$ cat src/rtl/alu_op_sequencer.sv
// Issues operation requests to a combinational 16-bit ALU and returns the result over a
// valid/ready response channel; 32-bit ADD/SUB are performed as two chained passes.
module alu_op_sequencer #(
  parameter int WIDTH = 16
) (
  input  logic                 clk,
  input  logic                 reset,
  input  logic                 req_valid_i,
  output logic                 req_ready_o,
  input  logic [2:0]           req_op_i,
  input  logic [2*WIDTH-1:0]   req_a_i,
  input  logic [2*WIDTH-1:0]   req_b_i,
  input  logic                 req_cin_i,
  output logic [WIDTH-1:0]     alu_x_o,
  output logic [WIDTH-1:0]     alu_y_o,
  output logic [2:0]           alu_c_o,
  output logic                 alu_cin_o,
  input  logic [WIDTH-1:0]     alu_z_i,
  input  logic                 alu_cout_i,
  input  logic                 alu_lt_i,
  input  logic                 alu_eq_i,
  input  logic                 alu_gt_i,
  input  logic                 alu_ovf_i,
  output logic                 rsp_valid_o,
  input  logic                 rsp_ready_i,
  output logic [2*WIDTH-1:0]   rsp_z_o,
  output logic                 rsp_cout_o,
  output logic                 rsp_ovf_o,
  output logic                 rsp_lt_o,
  output logic                 rsp_eq_o,
  output logic                 rsp_gt_o,
  output logic                 rsp_err_o,
  output logic [1:0]           state_o
);

  // Handshakes: a transfer happens on a rising edge where valid and ready are both high;
  // rsp_valid and every rsp_* output stay stable from assertion until that transfer.

  typedef enum logic [1:0] {S_IDLE = 2'd0, S_LO = 2'd1, S_HI = 2'd2, S_RESP = 2'd3} state_t;

  localparam logic [2:0] OP_AND   = 3'b000;
  localparam logic [2:0] OP_OR    = 3'b001;
  localparam logic [2:0] OP_ADD   = 3'b010;
  localparam logic [2:0] OP_SUB   = 3'b011;
  localparam logic [2:0] OP_ADD32 = 3'b100;
  localparam logic [2:0] OP_SUB32 = 3'b101;
  localparam logic [2:0] OP_RSV   = 3'b110;

  state_t               state_q, state_d;
  logic [2:0]           op_q, op_d;
  logic [2*WIDTH-1:0]   a_q, a_d, b_q, b_d;
  logic                 cin_q, cin_d;
  logic                 carry_lo_q, carry_lo_d;
  logic [WIDTH-1:0]     lo_z_q, lo_z_d;
  logic                 lo_lt_q, lo_lt_d, lo_eq_q, lo_eq_d, lo_gt_q, lo_gt_d;
  logic [2*WIDTH-1:0]   rsp_z_q, rsp_z_d;
  logic                 rsp_cout_q, rsp_cout_d, rsp_ovf_q, rsp_ovf_d;
  logic                 rsp_lt_q, rsp_lt_d, rsp_eq_q, rsp_eq_d, rsp_gt_q, rsp_gt_d;
  logic                 rsp_err_q, rsp_err_d;
  logic [2*WIDTH-1:0]   z_full;
  logic                 z_zero;

  assign z_full = {alu_z_i, lo_z_q};
  assign z_zero = (z_full == '0);

  always_comb begin
    state_d    = state_q;
    op_d       = op_q;
    a_d        = a_q;
    b_d        = b_q;
    cin_d      = cin_q;
    carry_lo_d = carry_lo_q;
    lo_z_d     = lo_z_q;
    lo_lt_d    = lo_lt_q;
    lo_eq_d    = lo_eq_q;
    lo_gt_d    = lo_gt_q;
    rsp_z_d    = rsp_z_q;
    rsp_cout_d = rsp_cout_q;
    rsp_ovf_d  = rsp_ovf_q;
    rsp_lt_d   = rsp_lt_q;
    rsp_eq_d   = rsp_eq_q;
    rsp_gt_d   = rsp_gt_q;
    rsp_err_d  = rsp_err_q;
    alu_x_o    = '0;
    alu_y_o    = '0;
    alu_c_o    = 3'b000;
    alu_cin_o  = 1'b0;

    case (state_q)
      S_IDLE: begin
        if (req_valid_i) begin
          op_d       = req_op_i;
          a_d        = req_a_i;
          b_d        = req_b_i;
          cin_d      = req_cin_i;
          rsp_z_d    = '0;
          rsp_cout_d = 1'b0;
          rsp_ovf_d  = 1'b0;
          rsp_lt_d   = 1'b0;
          rsp_eq_d   = 1'b0;
          rsp_gt_d   = 1'b0;
          rsp_err_d  = (req_op_i == OP_RSV);
          state_d    = (req_op_i == OP_RSV) ? S_RESP : S_LO;
        end
      end

      S_LO: begin
        alu_x_o = a_q[WIDTH-1:0];
        alu_y_o = b_q[WIDTH-1:0];
        if (op_q == OP_ADD32 || op_q == OP_SUB32) begin
          // The ALU subtract code has no borrow-in, so the chained subtract is a + ~b + 1.
          alu_c_o    = OP_ADD;
          alu_y_o    = (op_q == OP_SUB32) ? ~b_q[WIDTH-1:0] : b_q[WIDTH-1:0];
          alu_cin_o  = (op_q == OP_SUB32) ? 1'b1 : cin_q;
          carry_lo_d = alu_cout_i;
          lo_z_d     = alu_z_i;
          lo_lt_d    = alu_lt_i;
          lo_eq_d    = alu_eq_i;
          lo_gt_d    = alu_gt_i;
          state_d    = S_HI;
        end else begin
          alu_c_o    = op_q;
          alu_cin_o  = (op_q == OP_ADD) ? cin_q : 1'b0;
          rsp_z_d    = {{WIDTH{1'b0}}, alu_z_i};
          rsp_cout_d = (op_q == OP_ADD || op_q == OP_SUB) ? alu_cout_i : 1'b0;
          rsp_ovf_d  = (op_q == OP_ADD || op_q == OP_SUB) ? alu_ovf_i : 1'b0;
          rsp_lt_d   = alu_lt_i;
          rsp_eq_d   = alu_eq_i;
          rsp_gt_d   = alu_gt_i;
          state_d    = S_RESP;
        end
      end

      S_HI: begin
        alu_c_o    = OP_ADD;
        alu_x_o    = a_q[2*WIDTH-1:WIDTH];
        alu_y_o    = (op_q == OP_SUB32) ? ~b_q[2*WIDTH-1:WIDTH] : b_q[2*WIDTH-1:WIDTH];
        alu_cin_o  = carry_lo_q;
        rsp_z_d    = z_full;
        rsp_cout_d = alu_cout_i;
        rsp_ovf_d  = alu_ovf_i;
        if (op_q == OP_SUB32) begin
          // Compare flags are meaningless with an inverted y; derive them from borrow and zero.
          rsp_eq_d = z_zero;
          rsp_lt_d = ~alu_cout_i;
          rsp_gt_d = alu_cout_i & ~z_zero;
        end else begin
          rsp_eq_d = alu_eq_i & lo_eq_q;
          rsp_lt_d = alu_lt_i | (alu_eq_i & lo_lt_q);
          rsp_gt_d = alu_gt_i | (alu_eq_i & lo_gt_q);
        end
        state_d = S_RESP;
      end

      S_RESP: begin
        if (rsp_ready_i) state_d = S_IDLE;
      end

      default: state_d = S_IDLE;
    endcase
  end

  always_ff @(posedge clk) begin
    if (reset) begin
      state_q    <= S_IDLE;
      op_q       <= 3'b000;
      a_q        <= '0;
      b_q        <= '0;
      cin_q      <= 1'b0;
      carry_lo_q <= 1'b0;
      lo_z_q     <= '0;
      lo_lt_q    <= 1'b0;
      lo_eq_q    <= 1'b0;
      lo_gt_q    <= 1'b0;
      rsp_z_q    <= '0;
      rsp_cout_q <= 1'b0;
      rsp_ovf_q  <= 1'b0;
      rsp_lt_q   <= 1'b0;
      rsp_eq_q   <= 1'b0;
      rsp_gt_q   <= 1'b0;
      rsp_err_q  <= 1'b0;
    end else begin
      state_q    <= state_d;
      op_q       <= op_d;
      a_q        <= a_d;
      b_q        <= b_d;
      cin_q      <= cin_d;
      carry_lo_q <= carry_lo_d;
      lo_z_q     <= lo_z_d;
      lo_lt_q    <= lo_lt_d;
      lo_eq_q    <= lo_eq_d;
      lo_gt_q    <= lo_gt_d;
      rsp_z_q    <= rsp_z_d;
      rsp_cout_q <= rsp_cout_d;
      rsp_ovf_q  <= rsp_ovf_d;
      rsp_lt_q   <= rsp_lt_d;
      rsp_eq_q   <= rsp_eq_d;
      rsp_gt_q   <= rsp_gt_d;
      rsp_err_q  <= rsp_err_d;
    end
  end

  assign req_ready_o = (state_q == S_IDLE);
  assign rsp_valid_o = (state_q == S_RESP);
  assign rsp_z_o     = rsp_z_q;
  assign rsp_cout_o  = rsp_cout_q;
  assign rsp_ovf_o   = rsp_ovf_q;
  assign rsp_lt_o    = rsp_lt_q;
  assign rsp_eq_o    = rsp_eq_q;
  assign rsp_gt_o    = rsp_gt_q;
  assign rsp_err_o   = rsp_err_q;
  assign state_o     = state_q;

endmodule

$ cat config.mk
export PLATFORM = ihp-sg13g2
export DESIGN_NAME = alu_op_sequencer
export DESIGN_NICKNAME = d
export VERILOG_FILES = /design/src/rtl/alu_op_sequencer.sv
export SDC_FILE = /design/constraint.sdc
export NUM_CORES = 1
export LEC_CHECK = 0
export BUFFER_PORTS_ARGS = -buffer_cell sg13g2_buf_2
export CAP_MARGIN = 20
export CELL_PAD_IN_SITES_DETAIL_PLACEMENT = 1
export CELL_PAD_IN_SITES_GLOBAL_PLACEMENT = 1
export CORE_ASPECT_RATIO = 2
export CORE_MARGIN = 20
export CORE_UTILIZATION = 25
export DETAILED_ROUTE_END_ITERATION = 7
export GPL_ROUTABILITY_DRIVEN = 0
export HOLD_SLACK_MARGIN = 0.15
export PLACE_DENSITY = 0.64
export SYNTH_ARGS = -nofsm -noshare
export SYNTH_HDL_FRONTEND = slang
export SYNTH_SLANG_ARGS = --single-unit
export TNS_END_PERCENT = 20
$ cat constraint.sdc
create_clock -name clk -period 1.3 [get_ports clk]
set_input_delay 0 -clock clk [delete_from_list [all_inputs] [get_ports clk]]
set_output_delay 0 -clock clk [all_outputs]
set_load 0.005 [all_outputs]
* After elaboration in Yosys (flattened, before gate mapping) *
Index checks and enable logic that the tools add are counted.

word-level totals
  register bits = 128
  input port bits = 93
  output and inout port bits = 78
  word-level logic and storage cells = 82

operators by class
  eq/ne operators = 11
  muxes and demuxes = 35
  bitwise logic cells = 10
  reduce and logical (&&, ||, !) cells = 9

operators by type and width
  cell                  count
  $pmux W32 S3          1
  $mux W32              2
  $pmux W16 S2          2
  $mux W16              3
  $logic_not A32 Y1     1
  $not A16 Y16          2
  $mux W1               15
  $pmux W1 S3           5
  $eq A3 B3 Y1 const B  3
  $pmux W2 S4           1
  $eq A3 B2 Y1 const B  2
  $mux W2               3
  $pmux W3 S2           1
  $reduce_and A2 Y1     3
  $and A1 B1 Y1         4
  $eq A2 B2 Y1 const B  2
  $ne A2 B2 Y1 const B  2
  $mux W3               1
  $reduce_and A3 Y1     1
  $reduce_bool A3 Y1    1
  $eq A2 B1 Y1 const B  1
  $logic_not A2 Y1      1
  $logic_or A1 B1 Y1    2
  $ne A2 B1 Y1 const B  1
  3 further kinds       5

* Longest topological paths before layout *
Gate-level depths: netlist of run 1.

  word-level depth = 5
  depth in mapped cells = 9

* Worst setup path before layout of run 1 *
Ideal clock, no wire load.

  kind = reg2reg
  start = register state_q[0] (netlist: state_o[0])
  end = register rsp_cout_q (netlist: rsp_cout_o)
  setup time = 0.120 ns
  data arrival time = 0.973 ns
  data required time = 1.180 ns
  setup slack = 0.207 ns
  stages on the path, launching flop included = 10
  path buffers = 5
  period minus slack after synthesis = 1.093 ns
  cell sequence = dfrbpq_1 > buf_8 > nor2b_2 > buf_8 > a221oi_1 > buf_4 > buf_16 > buf_16 > a22oi_1 > nor2_2

on the way
  word-level cells in the longest chain between the ends = 3
  elaborated cells on any way between the ends = 8
  those cells by class = eq/ne (4); mux (1); reduce/logical (3)

RTL lines
  item                                                                        RTL line  source
  from (decl)                                                                 49        state_t state_q, state_d;
  from (signal assigned)                                                      183       state_q <= state_d;
  $eq A2 B1 Y1, or another cell as far along                                  89        case (state_q)
  $ne A2 B2 Y1 (no source line) / $reduce_bool A3 Y1 (equally long branches)  n/a
  $reduce_and A3 Y1 (no source line)                                          n/a
  to (signal assigned)                                                        194       rsp_cout_q <= rsp_cout_d;
  to (decl)                                                                   57        logic rsp_cout_q, rsp_cout_d, rsp_ovf_q, rsp_ovf_d;

Parallel ways exist; a longest one is shown, timed or not.
A chain may end at the register's enable or synchronous reset.

* Worst setup path in the final report of run 1 *
  start = register op_q[1]
  end = output alu_y_o[8]

on the way
  word-level cells in the longest chain between the ends = 4
  elaborated cells on any way between the ends = 7
  those cells by class = eq/ne (2); mux (4); reduce/logical (1)

RTL lines
  item                                                   RTL line       source
  from (decl)                                            50             logic [2:0] op_q, op_d;
  from (signal assigned)                                 184            op_q <= op_d;
  $eq A3 B3 Y1 (on tied branches)                        110, 113, 137
  $mux W16 / $logic_or A1 B1 Y1 (equally long branches)  113, 110
  $mux W16                                               110            if (op_q == OP_ADD32 || op_q == OP_SUB32) begin
  $pmux W16 S2 *                                         89
  to (decl)                                              15             output logic [WIDTH-1:0] alu_y_o,

Every way passes the cells marked *; elsewhere a longest branch is shown, timed or not.

==> metrics, run 1 <==
fin. max-slew vios 0; worst-skew pair later-pin latency 300 ps; count leader, synth nand2_1; status finished, violations left; Distinct cells, synth 30; Hold Slack 254 ps; Max Buffers Root-to-Sink 3; vias in the first global route 6695; Clock power frac 49.4%; post-synthesis cell area 11600 sq um; post-synthesis sequential area ratio 54.2%; area of the multi-input gates 4480 sq um; top post-synthesis cells by area dfrbpq_1, nand2_1, a21oi_1, a22oi_1, a221oi_1; area grow syn2layout 59.3%; fmax 0.808 GHz; Die X 192 um; nets@finish 1298; Core ar. 45300 sq um; DP HPWL 24.6 mm; drt via density 5.13; NetSw 2.72 mW; worst-case clock skew 5.14 ps; routed wire length 32.2 mm; Fillers 3124; fin crit share 95.2%; wire per inst 26.8 um; total number of vias 6169; CTS tree built; switch share 18.5%; RSZ-0062 raised after global routing yes; all-layer global routing usage 6.69%; worst hold path type primary input to register; initial core utilization 25.6%; Setup Viol. Count Final 0; total CTS buffers 49; largest net degree at the start of global routing 17; row cnt 79; Crit path top cell by count buf_4; Clock Tree Root buf_16; Power Dens Cells 798 nW/um^2; count of input and output buffers 170; clk slew on worst S/H paths 20 ps; Comb power frac 10.9%; Post-synth top cells nand2_1, dfrbpq_1, a21oi_1; Worst setup EP type output port; final number of hold-violating endpoints 0; nature of the critical path startpoint register; worst slew pin tran 264 ps; register area 6280 sq um; Fin Setup TNS 0 ps; initial antenna violation count 0; TritonRoute pass-1 iters 4; Synth Register Bits 128; max incr delay on CP 190 ps; Static Leak 1730 nW; antenna cells 0; dominant synthesized flop cell dfrbpq_1; CP cell instances nand3b_1, buf_4, buf_16, buf_4, xor2_1, o21ai_1, buf_2; Final Critical Period 1240 ps; GRT overflow 0; share of cells above drive strength 1 22.9%; MaxCap Viol Count 0; Mapped Cells 702; leading area contributor after synthesis dfrbpq_1; YS warnings 1; htree depth 5; Clock Sinks 128; WS Path Type register to output port; maximum VDD drop 17500 uV; initial DRC count 255; Synth Area per Inst 16.5 sq um; Worst EP required 1300 ps; Pint 12.0 mW; Ports 171; DRC violations left 0; Routed Antenna Nets 0; CP arrival 1240 ps; failing checks fanout limit; TAP cells 0; top cell type's share of synthesized area 54.2%; Worst slew margin 89.5%; chip height 344 um; slowest CP cell dfrbpq_2; worst-path maximum fanout 8; first-pass GRT wire length 48.8 mm; part of the power in registers 39.7%; max-fanout violation count 1; Die Area 66200 sq um
-- cells in the final DEF (no fill, tap or decap), types with 3 or more instances in the layout --
cell,n
dfrbpq_2,5
buf_4,10
a221oi_1,22
nor2b_1,17
and2_1,5
buf_1,80
xnor2_1,16
nand2b_1,3
nand4_1,4
nand2_1,196
buf_8,17
a22oi_1,34
o21ai_1,23
nor4_1,8
inv_1,22
nor3_1,16
xor2_1,16
dlygate4sd3_1,93
buf_16,51
a21oi_1,92
dfrbpq_1,123
tiehi,128
and3_1,4
buf_2,185
nor2_1,21
-- registers in the layout (all words and copies together), names as in the netlist, 2 cells and up --
name / cells
lo_z_q: 16
a_q: 32
state_o: 2
rsp_z_o: 32
b_q: 32
op_q: 3
-- layer usage --
layer | GRT usage [%] | wire [um] | up-vias
Metal5 | 0 | 0 | -
Metal4 | 0.127 | 413 | 0
Metal3 | 8.88 | 12300 | 59
Metal2 | 18.8 | 19600 | 2734
Metal1 | - | - | 3376
-- critical path, delay by kind of cell, from the launching register on --
kind,cells,cell delay (ps)
AO/OA/AOI/OAI,1,120
XOR/XNOR,1,110
buffers and inverters,4,400
flip-flops,1,190
AND/OR/NAND/NOR,1,120
-- path summary, 6_finish.rpt --
path | startpoint | endpoint | slack [ps] | cells past startpoint
worst max-delay path | op_q[1] | alu_y_o[8] | 60 | 7
worst min-delay path | req_a_i[3] | a_q[3] | 250 | 4
worst min register to register | a_q[25] | a_q[25] | 300 | 2
worst max register to register | state_o[0] | rsp_gt_o | 60 | 10
-- cell families (layout without fill, tap and decap cells) --
kind of cell / after synthesis / after routing / share of synthesized area, %
DFF: 128 / 128 / 54.2
and+or+nand+nor: 284 / 284 / 19.4
other: 1 / 128 / 0.0627
buffers and inverters: 84 / 458 / 7.22
AOI/OAI and AO/OA: 173 / 173 / 15.2
xor gates and xnor gates: 32 / 32 / 4.01
-- final cells by class --
class | instances | area share (%)
tie cells | 128 | 5.04
clock buffers | 49 | 12.0
inverters | 22 | 0.649
repair buffers | 387 | 23.9
multi-input cells | 489 | 24.3
flip-flops and latches | 128 | 34.0
-- metrics by stage --
step / setup slack [ps] / utilization [%] / instances / power, mW / area (sq um)
CTS: 0.292 / 40.4 / 1198 / 14.8 / 18300
floorplan: 207 / - / 829 / 6.67 / 12500
detailed placement: 50.2 / 31.5 / 1044 / 7.21 / 14300
global route: -46.6 / 40.7 / 1203 / 15.2 / 18400
global placement: 94.7 / 31.5 / 1044 / 7.18 / 14300
finish: 62.6 / 40.7 / 1203 / 14.7 / 18400
-- power groups by stage --
stage	sequential, mW	clock [mW]	combinational [mW]
after global routing	5.88	7.55	1.79
after CTS	5.85	7.36	1.59
after floorplan	5.85	0	0.814
final	5.85	7.27	1.61
after detailed placement	5.88	0	1.32
after global placement	5.88	0	1.31
-- what timing repair did --
action	in CTS	in global routing
hold buffers	93	0
hold endpoints to repair	128	0
resized for setup	35	18
pin swaps	3	9
setup buffers	12	5
endpoints found under the setup margin	32	51
Note: power is estimated with default switching activity, not from simulation.
==> run 2, diff against run 1 <==
--- a/config.mk
+++ b/config.mk
@@ -16,6 +16,7 @@
 export GPL_ROUTABILITY_DRIVEN = 0
 export HOLD_SLACK_MARGIN = 0.15
 export PLACE_DENSITY = 0.64
+export RECOVER_POWER = 100
 export SYNTH_ARGS = -nofsm -noshare
 export SYNTH_HDL_FRONTEND = slang
 export SYNTH_SLANG_ARGS = --single-unit
==> run 2 against run 1 <==
  * The flow still finishes with violations (fanout limit)
  * Register-to-register slack about the same
  * Core utilization decreased by 0.16 points
  * Critical path depth unchanged
  * Final cell count unchanged
  * Highest routed layer unchanged
==> metrics, run 2 (synthesis gave the netlist of run 1 again) <==
status finished, violations left; failing checks fanout limit; MaxCap Viol Count 0; switch share 18.5%; CP arrival 1240 ps; initial core utilization 25.6%; wire per inst 26.7 um; antenna cells 0; nets@finish 1298; Die X 192 um; maximum VDD drop 17500 uV; NetSw 2.72 mW; largest net degree at the start of global routing 17; share of cells above drive strength 1 19.6%; Min-Delay Startpoint req_a_i[3]; clk slew on worst S/H paths 20 ps; all-layer global routing usage 6.69%; Static Leak 1730 nW; area grow syn2layout 58.7%; total CTS buffers 49; Max Buffers Root-to-Sink 3; initial antenna violation count 0; CP Buf/Inv Count 4; chip height 344 um; CP cell instances nand3b_1, buf_4, buf_16, buf_4, xor2_1, o21ai_1, buf_2; GR Layer Usage Metal2 18.8%; Hold Slack 254 ps; Worst setup EP type output port; Setup crit start op_q[1]; CP delay by family, top buffers and inverters; drt via density 5.13; total number of vias 6172; Clock Sinks 128; nature of the critical path startpoint register; DP HPWL 24.6 mm; most common cell after layout, fill and taps aside nand2_1; GR Util Metal4 0.127%; htree depth 5; worst-path maximum fanout 8; Crit path top cell by count buf_4; vias in the first global route 6695; fmax 0.809 GHz; GRT overflow 0; Die Area 66200 sq um; worst r2r src state_o[0]; Clock power frac 49.5%; Core ar. 45300 sq um; Pwr Total 14.7 mW; CTS tree built; count of input and output buffers 170; post-placement cell count 1044; Clock Tree Root buf_16; max-fanout violation count 1; slowest CP cell dfrbpq_2; max incr delay on CP 180 ps; Fillers 3130; final cell count without fillers 1203; Final Critical Period 1240 ps; most frequent cells in the layout nand2_1, buf_2, tiehi; worst hold path type primary input to register; Worst EP required 1300 ps; Pint 12.0 mW; WS Path Type register to output port; worst-skew pair later-pin latency 300 ps; Routed Antenna Nets 0; Metal3 GRT Util 8.88%; TritonRoute pass-1 iters 4; worst slew pin tran 264 ps; first-pass GRT wire length 48.8 mm; fin. max-slew vios 0; fin crit share 95.1%; gr busiest metal Metal2; Worst slew margin 89.5%; Setup Viol. Count Final 0; worst-case clock skew 5.01 ps; DRC violations left 0; RSZ-0062 raised after global routing yes; part of the power in registers 39.8%; row cnt 79; TAP cells 0; Comb power frac 10.8%; final number of hold-violating endpoints 0; routed wire length 32.1 mm; Fin Setup TNS 0 ps; initial DRC count 289; Power Dens Cells 800 nW/um^2; Ports 171
==> run 2: layout make-up <==
class | count | area (sq um) | share of cell area (%)
Tie cell | 128 | 929 | 5.06
Timing Repair Buffer | 387 | 4340 | 23.6
Clock buffer | 49 | 2220 | 12.1
Sequential cell | 128 | 6280 | 34.2
Inverter | 22 | 120 | 0.652
Multi-Input combinational cell | 489 | 4480 | 24.4
==> run 2: final timing paths <==
kind                endpoint  slack (ps)  cells after the start
setup / recovery  alu_y_o[8]          60                      7
hold / removal        a_q[3]         250                      4
setup reg to reg    rsp_gt_o          60                     10
hold reg to reg       a_q[6]         300                      2
==> run 2: tightest hold or removal path: stages <==
cell and delay [ps]:
dlygate4sd3_1 360, buf_2 80, nand2_1 30, a21oi_1 50
==> run 2: power by group through the flow <==
| stage | Sequential, mW | Combinational, mW | Clock (mW) |
|---|---|---|---|
| final | 5.85 | 1.58 | 7.27 |
| after global routing | 5.87 | 1.76 | 7.55 |
| after CTS | 5.85 | 1.59 | 7.36 |
| after detailed placement | 5.88 | 1.32 | 0 |
| after global placement | 5.88 | 1.31 | 0 |
| after floorplan | 5.85 | 0.814 | 0 |
==> run 2: stage by stage <==
step | cell area [sq um] | setup slack, ps | utilization (%)
2_1_floorplan | 12500 | 207 | -
3_3_place_gp | 14300 | 94.7 | 31.5
3_5_place_dp | 14300 | 50.2 | 31.5
4_1_cts | 18300 | 0.292 | 40.4
5_1_grt | 18400 | -46.6 | 40.6
6_report | 18400 | 63.4 | 40.6
==> run 2: per-layer routing <==
| metal | vias up | part of all wire [%] | wire length [um] |
|---|---|---|---|
| Metal3 | 55 | 38 | 12200 |
| Metal4 | 0 | 1.0 | 322 |
| Metal5 | - | 0 | 0 |
| Metal1 | 3376 | - | - |
| Metal2 | 2741 | 61 | 19600 |
==> run 2: what timing repair did <==
item | 4_1_cts | 5_1_grt
setup endpoints to repair | 32 | 51
setup buffers | 12 | 5
hold buffers | 93 | 0
endpoints found under the hold margin | 128 | 0
resized for setup | 35 | 18
pin swaps | 3 | 9
